### config.mk
export PLATFORM = ihp-sg13g2
export DESIGN_NAME = truth_table_tester
export DESIGN_NICKNAME = d
export VERILOG_FILES = /design/src/rtl/lab_pkg.sv /design/src/rtl/seg7_decoder.sv /design/src/rtl/truth_table_tester.sv
export SDC_FILE = /design/constraint.sdc
export NUM_CORES = 1
export LEC_CHECK = 0
export BUFFER_PORTS_ARGS = -buffer_cell sg13g2_buf_2
export CORE_MARGIN = 22
export CORE_UTILIZATION = 50
export DETAILED_ROUTE_END_ITERATION = 8
export PLACE_DENSITY_LB_ADDON = 0.12
export SETUP_SLACK_MARGIN = 0.02
export SYNTH_ARGS = -nofsm -noshare
export SYNTH_HDL_FRONTEND = slang
export SYNTH_SLANG_ARGS = --single-unit
### constraint.sdc
create_clock -name MAX10_CLK1_50 -period 1.2 [get_ports MAX10_CLK1_50]
set_input_delay 0.06 -clock MAX10_CLK1_50 [delete_from_list [all_inputs] [get_ports MAX10_CLK1_50]]
set_output_delay 0.06 -clock MAX10_CLK1_50 [all_outputs]
set_load 0.02 [all_outputs]
### src/rtl/lab_pkg.sv
// Shared lab definitions.
//   state_t    : sequencer state encoding (IDLE, RUN, DONE)
//   SEG_BLANK  : all segments off (active-low)
//   SEG_DIGIT  : active-low seven-segment patterns for decimal 0..9,
//                bit0 = seg a .. bit6 = seg g, bit7 = DP (off)
package lab_pkg;

  typedef enum logic [1:0] {
    IDLE = 2'd0,
    RUN  = 2'd1,
    DONE = 2'd2
  } state_t;

  localparam logic [7:0] SEG_BLANK = 8'hFF;

  localparam logic [7:0] SEG_DIGIT [10] = '{
    8'hC0, 8'hF9, 8'hA4, 8'hB0, 8'h99,
    8'h92, 8'h82, 8'hF8, 8'h80, 8'h90
  };

endpackage

### src/rtl/seg7_decoder.sv
// Seven-segment decoder for one active-low digit.
//   value : 4-bit value to show (0..9 displayed, 10..15 shown blank)
//   blank : 1 forces the digit dark
//   seg   : active-low segments, bit0 = a .. bit6 = g, bit7 = DP (held off)
module seg7_decoder
  import lab_pkg::*;
(
  input  logic [3:0] value,
  input  logic       blank,
  output logic [7:0] seg
);

  always_comb begin
    seg = SEG_BLANK;
    if (!blank && (value < 4'd10)) begin
      seg = SEG_DIGIT[value];
    end
  end

endmodule

### src/rtl/truth_table_tester.sv
// Self-test sequencer for a small combinational lab circuit.
// Steps stim through every input code, holds each for SETTLE cycles,
// samples dut_out on the edge that advances stim and compares it with
// EXPECTED[code]. Results are held until the next start.
//   MAX10_CLK1_50 : clock
//   rst_n         : asynchronous active-low reset
//   start         : level-sampled run request (ignored while running)
//   dut_out       : output of the circuit under test
//   stim          : stimulus to the circuit under test
//   busy / done   : run in progress / results valid
//   pass          : done with zero mismatches
//   fail_mask     : bit i set when code i mismatched
//   fail_count    : number of mismatching codes
//   HEX0          : fail_count in decimal once done, blank otherwise
module truth_table_tester
  import lab_pkg::*;
#(
  parameter int                 N_IN     = 3,
  parameter logic [2**N_IN-1:0] EXPECTED = 8'b1110_1000,
  parameter int                 SETTLE   = 4
)(
  input  logic                MAX10_CLK1_50,
  input  logic                rst_n,
  input  logic                start,
  input  logic                dut_out,
  output logic [N_IN-1:0]     stim,
  output logic                busy,
  output logic                done,
  output logic                pass,
  output logic [2**N_IN-1:0]  fail_mask,
  output logic [N_IN:0]       fail_count,
  output logic [7:0]          HEX0
);

  localparam int CW = $clog2(SETTLE) + 1;

  state_t          state;
  logic [N_IN-1:0] vec;
  logic [CW-1:0]   cnt;

  logic sample;
  logic miss;
  logic last_vec;

  always_comb begin
    sample   = (cnt == CW'(SETTLE - 1));
    miss     = sample && (dut_out != EXPECTED[vec]);
    last_vec = (vec == '1);
  end

  always_ff @(posedge MAX10_CLK1_50 or negedge rst_n) begin
    if (!rst_n) begin
      state      <= IDLE;
      vec        <= '0;
      cnt        <= '0;
      stim       <= '0;
      busy       <= 1'b0;
      done       <= 1'b0;
      pass       <= 1'b0;
      fail_mask  <= '0;
      fail_count <= '0;
    end else begin
      case (state)
        IDLE, DONE: begin
          if (start) begin
            state      <= RUN;
            vec        <= '0;
            cnt        <= '0;
            stim       <= '0;
            busy       <= 1'b1;
            done       <= 1'b0;
            pass       <= 1'b0;
            fail_mask  <= '0;
            fail_count <= '0;
          end
        end
        RUN: begin
          if (sample) begin
            cnt <= '0;
            if (miss) begin
              fail_mask[vec] <= 1'b1;
              fail_count     <= fail_count + (N_IN+1)'(1);
            end
            if (!last_vec) begin
              vec  <= vec + N_IN'(1);
              stim <= vec + N_IN'(1);
            end else begin
              // pass must include the final sample, which lands in fail_count on this same edge
              state <= DONE;
              busy  <= 1'b0;
              done  <= 1'b1;
              pass  <= (fail_count == '0) && !miss;
            end
          end else begin
            cnt <= cnt + CW'(1);
          end
        end
        default: state <= IDLE;
      endcase
    end
  end

  seg7_decoder u_hex0 (
    .value (4'(fail_count)),
    .blank (!done),
    .seg   (HEX0)
  );

endmodule

==> tab_implementation.tex, run 1 <==
\begin{tabular}{lr}
\hline
Metric & Value \\
\hline
\multicolumn{2}{l}{\textbf{Die}} \\
\quad DIE WIDTH & 112.6 µm \\
\quad Row count & 17 \\
\quad Top-level I/O count & 30 \\
\quad Starting density of the core & 53.73\% \\
\quad Area inside the core boundary & 4380 µm² \\
\quad Number of tap cells added at floorplan & 0 \\
\quad Die boundary height & 112.6 µm \\
\quad DIE AREA & 12680 µm² \\
\multicolumn{2}{l}{\textbf{Drt}} \\
\quad Antenna violation net count after detailed routing & 0 \\
\quad Routed length on Metal4 & 110 µm \\
\quad Total number of vias & 1258 \\
\quad Detailed-route DRC error count & 0 \\
\quad Ratio of routed vias to standard cells & 6.228 \\
\quad Total Metal3 wirelength after detailed routing & 2132 µm \\
\quad First-pass iteration count of the detailed router & 4 \\
\quad Average wire per cell in the routed design & 23.71 µm \\
\quad Number of DRC markers in iteration 0 & 63 \\
\quad Post-route Metal2 wirelength & 2547 µm \\
\quad Routed wire length & 4790 µm \\
\multicolumn{2}{l}{\textbf{Final layout}} \\
\quad Share of post-route cells with drive strength above 1 & 21.78\% \\
\quad Fill cells & 249 \\
\quad Final non-filler cell area & 2716 µm² \\
\quad Area of the multi-input gates & 1070 µm² \\
\quad Seq. cell area & 1130 µm² \\
\quad Final antenna diode count & 0 \\
\quad Signed area change from the synthesized netlist to the final layout & 15.42\% \\
\quad Total Nets Final & 207 \\
\quad Final instance count without filler cells & 202 \\
\multicolumn{2}{l}{\textbf{Global route}} \\
\quad Global Route Usage Sum & 5.366\% \\
\quad Global-route wire length before repair & 7610 µm \\
\quad Antenna violations before repair & 0 \\
\quad Remaining global-route overflow & 0 \\
\quad Vias in the first global route & 1247 \\
\quad Largest net degree at the start of global routing & 9 \\
\multicolumn{2}{l}{\textbf{Timing}} \\
\quad Final setup fails & 0 \\
\quad Max Clock Skew & 8.716 ps \\
\quad Maximum clock rate & 934.2 MHz \\
\quad Setup repair after global routing missed its margin & false \\
\quad Number of max-fanout violations in the final report & 0 \\
\quad Number of hold violations in the final report & 0 \\
\quad Total count of max-transition violations in the final report & 0 \\
\quad Total negative slack for setup checks & 0 ps \\
\quad Final period util & 89.20\% \\
\quad Final critical path time including I/O delays and setup & 1070 ps \\
\quad Final Worst Setup Slack & 129.6 ps \\
\quad Actual transition at the worst max-transition pin & 339.0 ps \\
\quad Final Hold Slack & 85.39 ps \\
\quad Worst slew margin relative to its limit & 86.48\% \\
\multicolumn{2}{l}{\textbf{Logic synthesis}} \\
\quad Post-Synthesis Mean Instance Area & 14.99 µm² \\
\quad Post-synthesis instance total & 157 \\
\quad Flip-flop and latch count after synthesis & 23 \\
\quad Total standard cell area after synthesis & 2353 µm² \\
\quad Post-synthesis cell type count & 28 \\
\quad Mapped Nets & 161 \\
\quad Commonest register cell after synthesis & sg13g2\_dfrbpq\_1 \\
\quad Portion of the post-synthesis area used by sequential elements & 47.88\% \\
\quad Number of warnings reported in the yosys synthesis log & 1 \\
\multicolumn{2}{l}{\textbf{Status}} \\
\quad Run status & complete, no violations \\
\multicolumn{2}{l}{\textbf{Critical path}} \\
\quad Path type of the worst setup path & register to output port \\
\quad Arrival time worst endpoint & 1010 ps \\
\quad Data required, critical path & 1140 ps \\
\quad Kind of start point of the critical path & register \\
\quad Setup crit end kind & output port \\
\quad Highest net fanout along the worst path & 8 \\
\multicolumn{2}{l}{\textbf{Pwr}} \\
\quad Max VDD drop & 0.01246 V \\
\quad Static power due to leakage & 114.5 nW \\
\quad Power per standard cell area & 1121 nW/µm² \\
\multicolumn{2}{l}{\textbf{Clock tree}} \\
\quad CTS Buffer Depth & 2 \\
\quad Clock latency on the worst-skew pair & 200 ps \\
\quad Htree depth & 2 \\
\quad TritonCTS sink count & 23 \\
\quad Clock root buffer master & sg13g2\_buf\_2 \\
\quad Register clock-pin slew on the reported worst setup and hold paths & 70 ps \\
\quad Number of CTS-inserted buffers & 5 \\
\quad TritonCTS clock tree & done \\
\multicolumn{2}{l}{\textbf{Place}} \\
\quad Post-Place Worst Slack & 75.88 ps \\
\quad Number of port buffers & 28 \\
\quad Placed Area & 2635 µm² \\
\quad Last weighted congestion value of the routability-driven placer & 0.4811 \\
\quad Placed Instances & 193 \\
\quad Dpl hpwl & 3720 µm \\
\multicolumn{2}{l}{\textbf{Job}} \\
\quad Maximum Capacitance Violations & 0 \\
\multicolumn{2}{l}{\textbf{Worst hold path}} \\
\quad Worst hold path type & primary input to async pin \\
\hline
\end{tabular}
==> metal layers <==
metal	part of all wire (%)	track usage [%]
Metal2	53	13.99
Metal3	45	8.216
Metal4	2.3	0
Metal5	0	0
==> logic make-up after synthesis <==
group | Yosys count | synth area share, %
buffers and inverters | 18 | 6.322
xor gates and xnor gates | 2 | 1.234
AOI/OAI and AO/OA | 41 | 17.19
and+or+nand+nor | 72 | 27.06
other | 1 | 0.3084
DFF | 23 | 47.88
==> area by class of cell <==
type,instances,share of cell area (%)
clock inverter,1,0.2004
tie,1,0.2672
sequential,23,41.62
clock buffer,5,1.670
multi-input combinational,115,39.41
inverter,8,1.670
timing repair buffer,49,15.16
==> final timing paths <==
check                          startpoint            to  slack (ps)  cells after the start
setup / recovery            fail_count[0]       HEX0[3]         130                      5
hold / removal                      rst_n          done          90                      1
setup reg to reg                   cnt[0]  fail_mask[3]         150                      4
hold reg to reg                    cnt[2]        cnt[2]         290                      1
max in group asynchronous           rst_n        cnt[0]         810                      2
min in group MAX10_CLK1_50          start      state[1]         100                      3
==> metrics by stage <==
stage / utilization (%) / total power, mW
2_1_floorplan: - / 2.400
3_3_place_gp: 60.15 / 2.757
3_5_place_dp: 60.15 / 2.789
4_1_cts: 61.31 / 3.028
5_1_grt: 62.01 / 3.238
6_report: 62.01 / 3.045
==> power breakdown <==
group | switching (mW) | total (mW) | internal, mW
Sequential | 0.148 | 1.55 | 1.41
Clock | 0.158 | 0.244 | 0.0859
Combinational | 0.806 | 1.25 | 0.441
Total | 1.11 | 3.05 | 1.93
==> critical path: stages (launching register included) <==
cell,delay (ps)
sg13g2_dfrbpq_2,230
sg13g2_buf_2,130
sg13g2_or2_1,100
sg13g2_a21o_1,100
sg13g2_nand4_1,110
sg13g2_buf_2,130
==> synthesized netlist by cell type (3+ instances only) <==
library cell     instances  area share (%)
sg13g2_dfrbpq_1         23              48
sg13g2_nor2_1           12             3.7
sg13g2_nand4_1          10             4.6
sg13g2_o21ai_1          24             9.3
sg13g2_a21oi_1           8             3.1
sg13g2_nor3_1            4             1.5
sg13g2_or2_1             3             1.2
sg13g2_nor2_2            3             1.4
sg13g2_nand2_1          18             5.6
sg13g2_a21o_1            5             2.7
sg13g2_nand3_1          12             4.6
sg13g2_nand2b_1          3             1.2
sg13g2_buf_1             7             2.2
sg13g2_inv_1             7             1.6
==> cells in the final DEF (no fill, tap or decap), types with 3 or more instances in the layout <==
master	netlist	final
sg13g2_a21o_1	5	5
sg13g2_a21oi_1	8	8
sg13g2_buf_1	7	18
sg13g2_buf_2	0	36
sg13g2_dfrbpq_1	23	21
sg13g2_inv_1	7	8
sg13g2_nand2_1	18	18
sg13g2_nand2b_1	3	3
sg13g2_nand3_1	12	12
sg13g2_nand4_1	10	10
sg13g2_nor2_1	12	12
sg13g2_nor2_2	3	3
sg13g2_nor3_1	4	4
sg13g2_o21ai_1	24	24
sg13g2_or2_1	3	3
==> state kept, by name (all words and copies together) (netlist names) <==
name	count
busy	1
done	1
pass	1
state	2
fail_mask	8
cnt	3
fail_count	4
vec	3
==> timing repair <==
action,4_1_cts,5_1_grt
endpoints found under the setup margin,0,9
resized for setup,0,4
setup buffers,0,3
hold buffers,0,0
(Power assumes the default switching activity.)
==> run 2: changes to the inputs <==
Settings changed: CORE_ASPECT_RATIO set to 0.8, CORE_UTILIZATION 50 to 45.
==> tab_implementation.tex, run 2 (synthesis gave the netlist of run 1 again) <==
\begin{tabular}{lr}
\hline
Metric & Value \\
\hline
\multicolumn{2}{l}{\textbf{Final layout}} \\
\quad Fill cells & 295 (+18\%) \\
\quad Final antenna diode count & 0 (unchanged) \\
\quad Commonest cells after routing, fill and taps aside & sg13g2\_buf\_2, sg13g2\_o21ai\_1, sg13g2\_dfrbpq\_1, sg13g2\_nand2\_1, sg13g2\_buf\_1 \\
\quad Total Nets Final & 201 (-2.9\%) \\
\quad Number of flip-flops under the largest register name & 8 (unchanged) \\
\quad Area of the multi-input gates & 1070 µm² (unchanged) \\
\quad Share of post-route cells with drive strength above 1 & 20.92\% (-0.86 points) \\
\quad Registers with the most flip-flops & fail\_mask: 8 flops, fail\_count: 4 flops \\
\quad Most common cell after layout, fill and taps aside & sg13g2\_buf\_2 \\
\quad Share of the core filled with cells in the final layout & 55.54\% (-6.5 points) \\
\quad Seq. cell area & 1127 µm² (-0.32\%) \\
\quad Register with the most flip-flops & fail\_mask \\
\quad Signed area change from the synthesized netlist to the final layout & 15.11\% \\
\multicolumn{2}{l}{\textbf{Pwr}} \\
\quad Power share of the combinational group & 39.1\% (-1.9 points) \\
\quad Sw Ratio & 35.91\% (-0.60 points) \\
\quad Int Power & 1.984 mW (+2.6\%) \\
\quad Clock power share & 10.4\% (+2.4 points) \\
\quad Power per standard cell area & 1143 nW/µm² (+2.0\%) \\
\quad Power spent charging and discharging nets & 1.112 mW (about the same) \\
\quad Reg power frac & 50.5\% (-0.5 points) \\
\quad Max VDD drop & 0.008114 V (-35\%) \\
\quad Static power due to leakage & 144.5 nW (+26\%) \\
\multicolumn{2}{l}{\textbf{Drt}} \\
\quad Ratio of routed vias to standard cells & 6.224 (about the same) \\
\quad Average wire per cell in the routed design & 24.81 µm (+4.6\%) \\
\quad Total Metal3 wirelength after detailed routing & 2340 µm (+9.8\%) \\
\quad Number of DRC markers in iteration 0 & 85 (+35\%) \\
\quad Antenna violation net count after detailed routing & 0 (unchanged) \\
\quad Highest metal layer with signal wires & Metal4 \\
\quad Total number of vias & 1220 (-3.0\%) \\
\quad Detailed-route DRC error count & 0 (unchanged) \\
\quad First-pass iteration count of the detailed router & 4 (unchanged) \\
\quad Routed wire length & 4862 µm (+1.5\%) \\
\quad Post-route Metal2 wirelength & 2452 µm (-3.7\%) \\
\quad Routed length on Metal4 & 68 µm (-38\%) \\
\multicolumn{2}{l}{\textbf{Clock tree}} \\
\quad Register clock-pin slew on the reported worst setup and hold paths & 50 ps (-20 ps) \\
\quad Number of setup buffers added after CTS & 0 (unchanged) \\
\quad Clock latency on the worst-skew pair & 190 ps (about the same) \\
\quad TritonCTS clock tree & done \\
\quad CTS Buffer Depth & 2 (unchanged) \\
\quad Cts hold-fix bufs & 0 (unchanged) \\
\quad TritonCTS sink count & 23 (unchanged) \\
\quad Htree depth & 2 (unchanged) \\
\quad Number of gates resized after CTS & 0 (unchanged) \\
\quad Number of CTS-inserted buffers & 5 (unchanged) \\
\quad Clock root buffer master & sg13g2\_buf\_4 \\
\multicolumn{2}{l}{\textbf{Global route}} \\
\quad Largest net degree at the start of global routing & 9 (unchanged) \\
\quad Antenna violations before repair & 0 (unchanged) \\
\quad Remaining global-route overflow & 0 (unchanged) \\
\quad Global-route wire length before repair & 7848 µm (+3.1\%) \\
\quad Global Route Usage Sum & 5.047\% (-0.32 points) \\
\quad Vias in the first global route & 1308 (+4.9\%) \\
\multicolumn{2}{l}{\textbf{Place}} \\
\quad Number of port buffers & 28 (unchanged) \\
\quad Last weighted congestion value of the routability-driven placer & 0.4751 (-1.2\%) \\
\quad Dpl hpwl & 3863 µm (+3.8\%) \\
\multicolumn{2}{l}{\textbf{Critical path}} \\
\quad Chain of cells forming the critical path & inv\_1 > a21oi\_2 > xor2\_1 > nor2\_2 > o21ai\_1 \\
\quad Critical path's top delay family & XOR/XNOR gates \\
\quad Setup crit end kind & register \\
\quad Worst path max stage delay & 270 ps (+40 ps) \\
\quad Slowest-stage cell, CP & sg13g2\_xor2\_1 \\
\quad Highest net fanout along the worst path & 7 (-1) \\
\quad Data required, critical path & 1260 ps (+120 ps) \\
\quad Arrival time worst endpoint & 1170 ps (+160 ps) \\
\quad Kind of start point of the critical path & register \\
\quad Count of buffering cells on the critical path with inverters included & 1 (-1) \\
\quad Path type of the worst setup path & register to register \\
\multicolumn{2}{l}{\textbf{Timing}} \\
\quad Number of max-fanout violations in the final report & 0 (unchanged) \\
\quad Total count of max-transition violations in the final report & 0 (unchanged) \\
\quad Final critical path time including I/O delays and setup & 1108 ps (+38.06 ps) \\
\quad Final period util & 92.37\% (+3.2 points) \\
\quad Actual transition at the worst max-transition pin & 340.7 ps (+1.756 ps) \\
\quad Maximum clock rate & 902.2 MHz (-3.4\%) \\
\quad Max Clock Skew & 3.642 ps (-5.074 ps) \\
\quad Number of hold violations in the final report & 0 (unchanged) \\
\quad Total negative slack for setup checks & 0 ps (unchanged) \\
\quad Worst slew margin relative to its limit & 86.41\% (about the same) \\
\quad Setup repair after global routing missed its margin & false \\
\quad Final setup fails & 0 (unchanged) \\
\multicolumn{2}{l}{\textbf{Status}} \\
\quad Run status & complete, no violations \\
\multicolumn{2}{l}{\textbf{Die}} \\
\quad DIE AREA & 13570 µm² (+7.0\%) \\
\quad Number of tap cells added at floorplan & 0 (unchanged) \\
\quad Area inside the core boundary & 4877 µm² (+11\%) \\
\quad DIE WIDTH & 124.9 µm (+11\%) \\
\quad Top-level I/O count & 30 (unchanged) \\
\quad Row count & 16 (-1) \\
\quad Starting density of the core & 48.25\% (-5.5 points) \\
\quad Die boundary height & 108.7 µm (-3.5\%) \\
\multicolumn{2}{l}{\textbf{Worst hold path}} \\
\quad Worst hold path type & primary input to register \\
\multicolumn{2}{l}{\textbf{Job}} \\
\quad Maximum Capacitance Violations & 0 (unchanged) \\
\hline
\end{tabular}
-- run 2: cell type report --
cell class                      count  share of cell area (%)
Clock inverter                      1                  0.2009
Inverter                            8                   1.674
Multi-Input combinational cell    115                   39.52
Sequential cell                    23                   41.59
Tie cell                            1                  0.2679
Timing Repair Buffer               43                   14.07
Clock buffer                        5                   2.679
-- run 2: worst register-to-register path: stages (launching register included) --
cell             delay [ps]
sg13g2_dfrbpq_1         250
sg13g2_inv_1             80
sg13g2_a21oi_2           90
sg13g2_xor2_1           270
sg13g2_nor2_2           160
sg13g2_o21ai_1          130
-- run 2: routing by layer --
metal / track usage, % / vias to the layer above
Metal5: 0 / -
Metal4: 0 / 0
Metal3: 8.939 / 22
Metal2: 11.51 / 558
Metal1: - / 640
-- run 2: path summary, 6_finish.rpt --
path                                 end  cells after the start  slack (ps)   start
max                         fail_mask[0]                      5          90  vec[0]
min                             state[1]                      3         100   start
max reg2reg                 fail_mask[0]                      5          90  vec[0]
min reg2reg                       cnt[2]                      1         280  cnt[2]
max in group asynchronous       state[0]                      2         780   rst_n
min in group asynchronous  fail_count[0]                      1         110   rst_n
-- run 2: power by group through the flow --
stage | clock network [mW] | logic (mW) | registers (mW)
after floorplan | 0 | 0.731 | 1.67
after global placement | 0 | 1.20 | 1.57
after detailed placement | 0 | 1.21 | 1.58
after CTS | 0.329 | 1.22 | 1.57
after global routing | 0.360 | 1.33 | 1.59
final | 0.322 | 1.21 | 1.56
-- run 2: stage by stage --
stage / setup slack, ps / instance area, µm² / hold WS, ps / power (mW) / cells
after floorplan: 164.4 / 2353 / 157.0 / 2.400 / 157
after global placement: 88.06 / 2631 / 272.6 / 2.773 / 190
after detailed placement: 116.3 / 2631 / 272.6 / 2.792 / 190
after CTS: 80.59 / 2709 / 98.93 / 3.114 / 196
after global routing: 20.51 / 2709 / 90.97 / 3.285 / 196
final: 91.54 / 2709 / 99.64 / 3.097 / 196
==> run 3: changes to the inputs <==
Settings changed: SYNTH_HIERARCHICAL set to 1.
==> tab_implementation.tex, run 3 <==
\begin{tabular}{lr}
\hline
Metric & Value \\
\hline
\multicolumn{2}{l}{\textbf{Status}} \\
\quad Run status & complete, no violations \\
\multicolumn{2}{l}{\textbf{Final layout}} \\
\quad Final instance count without filler cells & 214 (+9.2\%) \\
\quad Final antenna diode count & 0 (unchanged) \\
\quad Share of post-route cells with drive strength above 1 & 21.50\% (+0.58 points) \\
\quad Area of the multi-input gates & 1134 µm² (+5.9\%) \\
\quad Registers with the most flip-flops & fail\_mask: 8 flops, fail\_count: 4 flops \\
\quad Share of the core filled with cells in the final layout & 53.93\% (-1.6 points) \\
\quad Commonest cells after routing, fill and taps aside & sg13g2\_buf\_2, sg13g2\_dfrbpq\_1, sg13g2\_nand2\_1, sg13g2\_o21ai\_1, sg13g2\_buf\_1 \\
\quad Final non-filler cell area & 2861 µm² (+5.6\%) \\
\quad Seq. cell area & 1130 µm² (+0.32\%) \\
\quad Signed area change from the synthesized netlist to the final layout & 15.53\% \\
\quad Most common cell after layout, fill and taps aside & sg13g2\_buf\_2 \\
\quad Total Nets Final & 219 (+9.0\%) \\
\quad Register with the most flip-flops & fail\_mask \\
\quad Number of flip-flops under the largest register name & 8 (unchanged) \\
\quad Fill cells & 329 (+12\%) \\
\multicolumn{2}{l}{\textbf{Logic synthesis}} \\
\quad Post-Synthesis Mean Instance Area & 14.92 µm² (-0.46\%) \\
\quad Total standard cell area after synthesis & 2477 µm² (+5.2\%) \\
\quad Post-synthesis cell type count & 28 (unchanged) \\
\quad Flip-flop and latch count after synthesis & 23 (unchanged) \\
\quad Mapped Nets & 170 (+5.6\%) \\
\quad Dominant cell by count in the synthesized netlist & sg13g2\_dfrbpq\_1 \\
\quad Cell taking the most area after synthesis & sg13g2\_dfrbpq\_1 \\
\quad Commonest register cell after synthesis & sg13g2\_dfrbpq\_1 \\
\quad Share of Yosys cell area claimed by the top area cell type & 45.49\% (-2.4 points) \\
\quad Post-synthesis instance total & 166 (+5.7\%) \\
\quad Cell types with the largest area share after synthesis & sg13g2\_dfrbpq\_1, sg13g2\_o21ai\_1, sg13g2\_nand2\_1 \\
\quad Portion of the post-synthesis area used by sequential elements & 45.49\% (-2.4 points) \\
\quad Commonest cells post-synth & sg13g2\_dfrbpq\_1, sg13g2\_nand2\_1, sg13g2\_o21ai\_1 \\
\quad Number of warnings reported in the yosys synthesis log & 4 (+3) \\
\multicolumn{2}{l}{\textbf{Critical path}} \\
\quad Path type of the worst setup path & register to output port \\
\quad Count of buffering cells on the critical path with inverters included & 3 (+2) \\
\quad Setup crit end kind & output port \\
\quad Arrival time worst endpoint & 1040 ps (-130 ps) \\
\quad Slowest-stage cell, CP & sg13g2\_dfrbpq\_1 \\
\quad Kind of start point of the critical path & register \\
\quad Worst path max stage delay & 250 ps (-20 ps) \\
\quad Critical path's top delay family & buffers and inverters \\
\quad Chain of cells forming the critical path & buf\_4 > buf\_1 > a21oi\_1 > nor2\_1 > o21ai\_1 > buf\_2 \\
\quad Highest net fanout along the worst path & 7 (unchanged) \\
\quad Data required, critical path & 1140 ps (-120 ps) \\
\multicolumn{2}{l}{\textbf{Timing}} \\
\quad Total count of max-transition violations in the final report & 0 (unchanged) \\
\quad Final period util & 91.28\% (-1.1 points) \\
\quad Max Clock Skew & 4.765 ps (+1.124 ps) \\
\quad Actual transition at the worst max-transition pin & 223.6 ps (-117.1 ps) \\
\quad Final Worst Setup Slack & 104.7 ps (+13.13 ps) \\
\quad Final setup fails & 0 (unchanged) \\
\quad Final critical path time including I/O delays and setup & 1095 ps (-13.13 ps) \\
\quad Number of max-fanout violations in the final report & 0 (unchanged) \\
\quad Maximum clock rate & 913.0 MHz (+1.2\%) \\
\quad Setup repair after global routing missed its margin & false \\
\quad Final Hold Slack & 96.13 ps (-3.508 ps) \\
\quad Worst slew margin relative to its limit & 91.08\% (+4.7 points) \\
\quad Number of hold violations in the final report & 0 (unchanged) \\
\quad Total negative slack for setup checks & 0 ps (unchanged) \\
\multicolumn{2}{l}{\textbf{Drt}} \\
\quad Average wire per cell in the routed design & 22.55 µm (-9.1\%) \\
\quad Post-route Metal2 wirelength & 2614 µm (+6.6\%) \\
\quad Routed length on Metal4 & 61 µm (-10\%) \\
\quad Number of DRC markers in iteration 0 & 84 (-1.2\%) \\
\quad Detailed-route DRC error count & 0 (unchanged) \\
\quad First-pass iteration count of the detailed router & 4 (unchanged) \\
\quad Total Metal3 wirelength after detailed routing & 2149 µm (-8.2\%) \\
\quad Ratio of routed vias to standard cells & 5.827 (-6.4\%) \\
\quad Antenna violation net count after detailed routing & 0 (unchanged) \\
\quad Routed wire length & 4826 µm (-0.74\%) \\
\quad Total number of vias & 1247 (+2.2\%) \\
\multicolumn{2}{l}{\textbf{Pwr}} \\
\quad Int Power & 2.221 mW (+12\%) \\
\quad Max VDD drop & 0.007742 V (-4.6\%) \\
\quad Power per standard cell area & 1203 nW/µm² (+5.3\%) \\
\quad Power share of the combinational group & 44.2\% (+5.1 points) \\
\quad Static power due to leakage & 162.5 nW (+12\%) \\
\quad Sw Ratio & 35.50\% (-0.41 points) \\
\quad Reg power frac & 46.3\% (-4.2 points) \\
\quad Power spent charging and discharging nets & 1.222 mW (+9.9\%) \\
\quad Clock power share & 9.6\% (-0.8 points) \\
\quad Final Power & 3.443 mW (+11\%) \\
\multicolumn{2}{l}{\textbf{Global route}} \\
\quad Global-route wire length before repair & 7862 µm (+0.18\%) \\
\quad Antenna violations before repair & 0 (unchanged) \\
\quad Remaining global-route overflow & 0 (unchanged) \\
\quad Largest net degree at the start of global routing & 9 (unchanged) \\
\quad Vias in the first global route & 1318 (+0.76\%) \\
\quad Global Route Usage Sum & 4.977\% (-0.070 points) \\
\multicolumn{2}{l}{\textbf{Place}} \\
\quad Dpl hpwl & 3798 µm (-1.7\%) \\
\quad Number of port buffers & 28 (unchanged) \\
\quad Post-Place Worst Slack & 47.38 ps (-68.93 ps) \\
\quad Placed Instances & 206 (+8.4\%) \\
\quad Last weighted congestion value of the routability-driven placer & 0.4828 (+1.6\%) \\
\quad Placed Area & 2740 µm² (+4.1\%) \\
\multicolumn{2}{l}{\textbf{Die}} \\
\quad Starting density of the core & 46.68\% (-1.6 points) \\
\quad Number of tap cells added at floorplan & 0 (unchanged) \\
\quad Area inside the core boundary & 5305 µm² (+8.8\%) \\
\quad Top-level I/O count & 30 (unchanged) \\
\quad Row count & 17 (+1) \\
\quad DIE WIDTH & 126.9 µm (+1.7\%) \\
\quad Die boundary height & 110.4 µm (+1.5\%) \\
\quad DIE AREA & 14010 µm² (+3.2\%) \\
\multicolumn{2}{l}{\textbf{Job}} \\
\quad Maximum Capacitance Violations & 0 (unchanged) \\
\multicolumn{2}{l}{\textbf{Clock tree}} \\
\quad TritonCTS clock tree & done \\
\quad Number of CTS-inserted buffers & 5 (unchanged) \\
\quad CTS Buffer Depth & 2 (unchanged) \\
\quad Clock root buffer master & sg13g2\_buf\_4 \\
\quad TritonCTS sink count & 23 (unchanged) \\
\quad Htree depth & 2 (unchanged) \\
\quad Clock latency on the worst-skew pair & 200 ps (about the same) \\
\quad Register clock-pin slew on the reported worst setup and hold paths & 50 ps (about the same) \\
\multicolumn{2}{l}{\textbf{Worst hold path}} \\
\quad Worst hold path type & primary input to async pin \\
\hline
\end{tabular}
[run 3: cell types whose count changed after synthesis, sizes merged, moves of 4 or more]
| cell | previous run | this run |
|---|---|---|
| nand2b | 3 | 7 |
| nand4 | 10 | 4 |
| o21ai | 24 | 18 |
| a21oi | 10 | 14 |
| nor2b | 2 | 6 |
[run 3: area by class of cell]
class	instances	share of cell area, %
clock buffers	5	2.536
clock inverters	1	0.1902
inverters	10	1.902
multi-input cells	122	39.63
flip-flops and latches	23	39.51
tie cells	1	0.2536
repair buffers	52	15.98
[run 3: timing repair]
action / 4_1_cts / 5_1_grt
setup buffers: 0 / 2
endpoints found under the setup margin: 0 / 16
hold buffers: 0 / 0
resized for setup: 0 / 8
[run 3: layer usage]
layer | track usage [%] | part of all wire [%] | vias to the layer above
Metal1 | - | - | 676
Metal2 | 12.66 | 54 | 556
Metal3 | 7.813 | 45 | 15
Metal4 | 0 | 1.3 | 0
Metal5 | 0 | 0 | -
[run 3: cells by family after synthesis]
| kind of cell | count (synthesis) | synth area share, % |
|---|---|---|
| simple gates | 78 | 27.40 |
| compound gates | 40 | 15.90 |
| flops | 23 | 45.49 |
| buf+inv | 20 | 8.425 |
| xor+xnor | 3 | 1.758 |
| mux | 1 | 0.7326 |
| other cells | 1 | 0.2930 |
[run 3: final timing paths]
path	slack, ps	cells past startpoint	from	to
max	100	6	fail_count[1]	HEX0[0]
min	100	1	rst_n	fail_count[1]
max reg2reg	110	6	vec[2]	fail_count[2]
min reg2reg	290	2	fail_mask[4]	fail_mask[4]
max in group asynchronous	810	2	rst_n	vec[2]
min in group MAX10_CLK1_50	100	3	start	state[1]
[run 3: power groups by stage]
stage          clock network (mW)  registers, mW  logic [mW]
2_1_floorplan                   0           1.73       0.936
3_3_place_gp                    0           1.59        1.44
3_5_place_dp                    0           1.60        1.48
4_1_cts                     0.338           1.59        1.49
5_1_grt                     0.367           1.62        1.69
6_report                    0.329           1.59        1.52
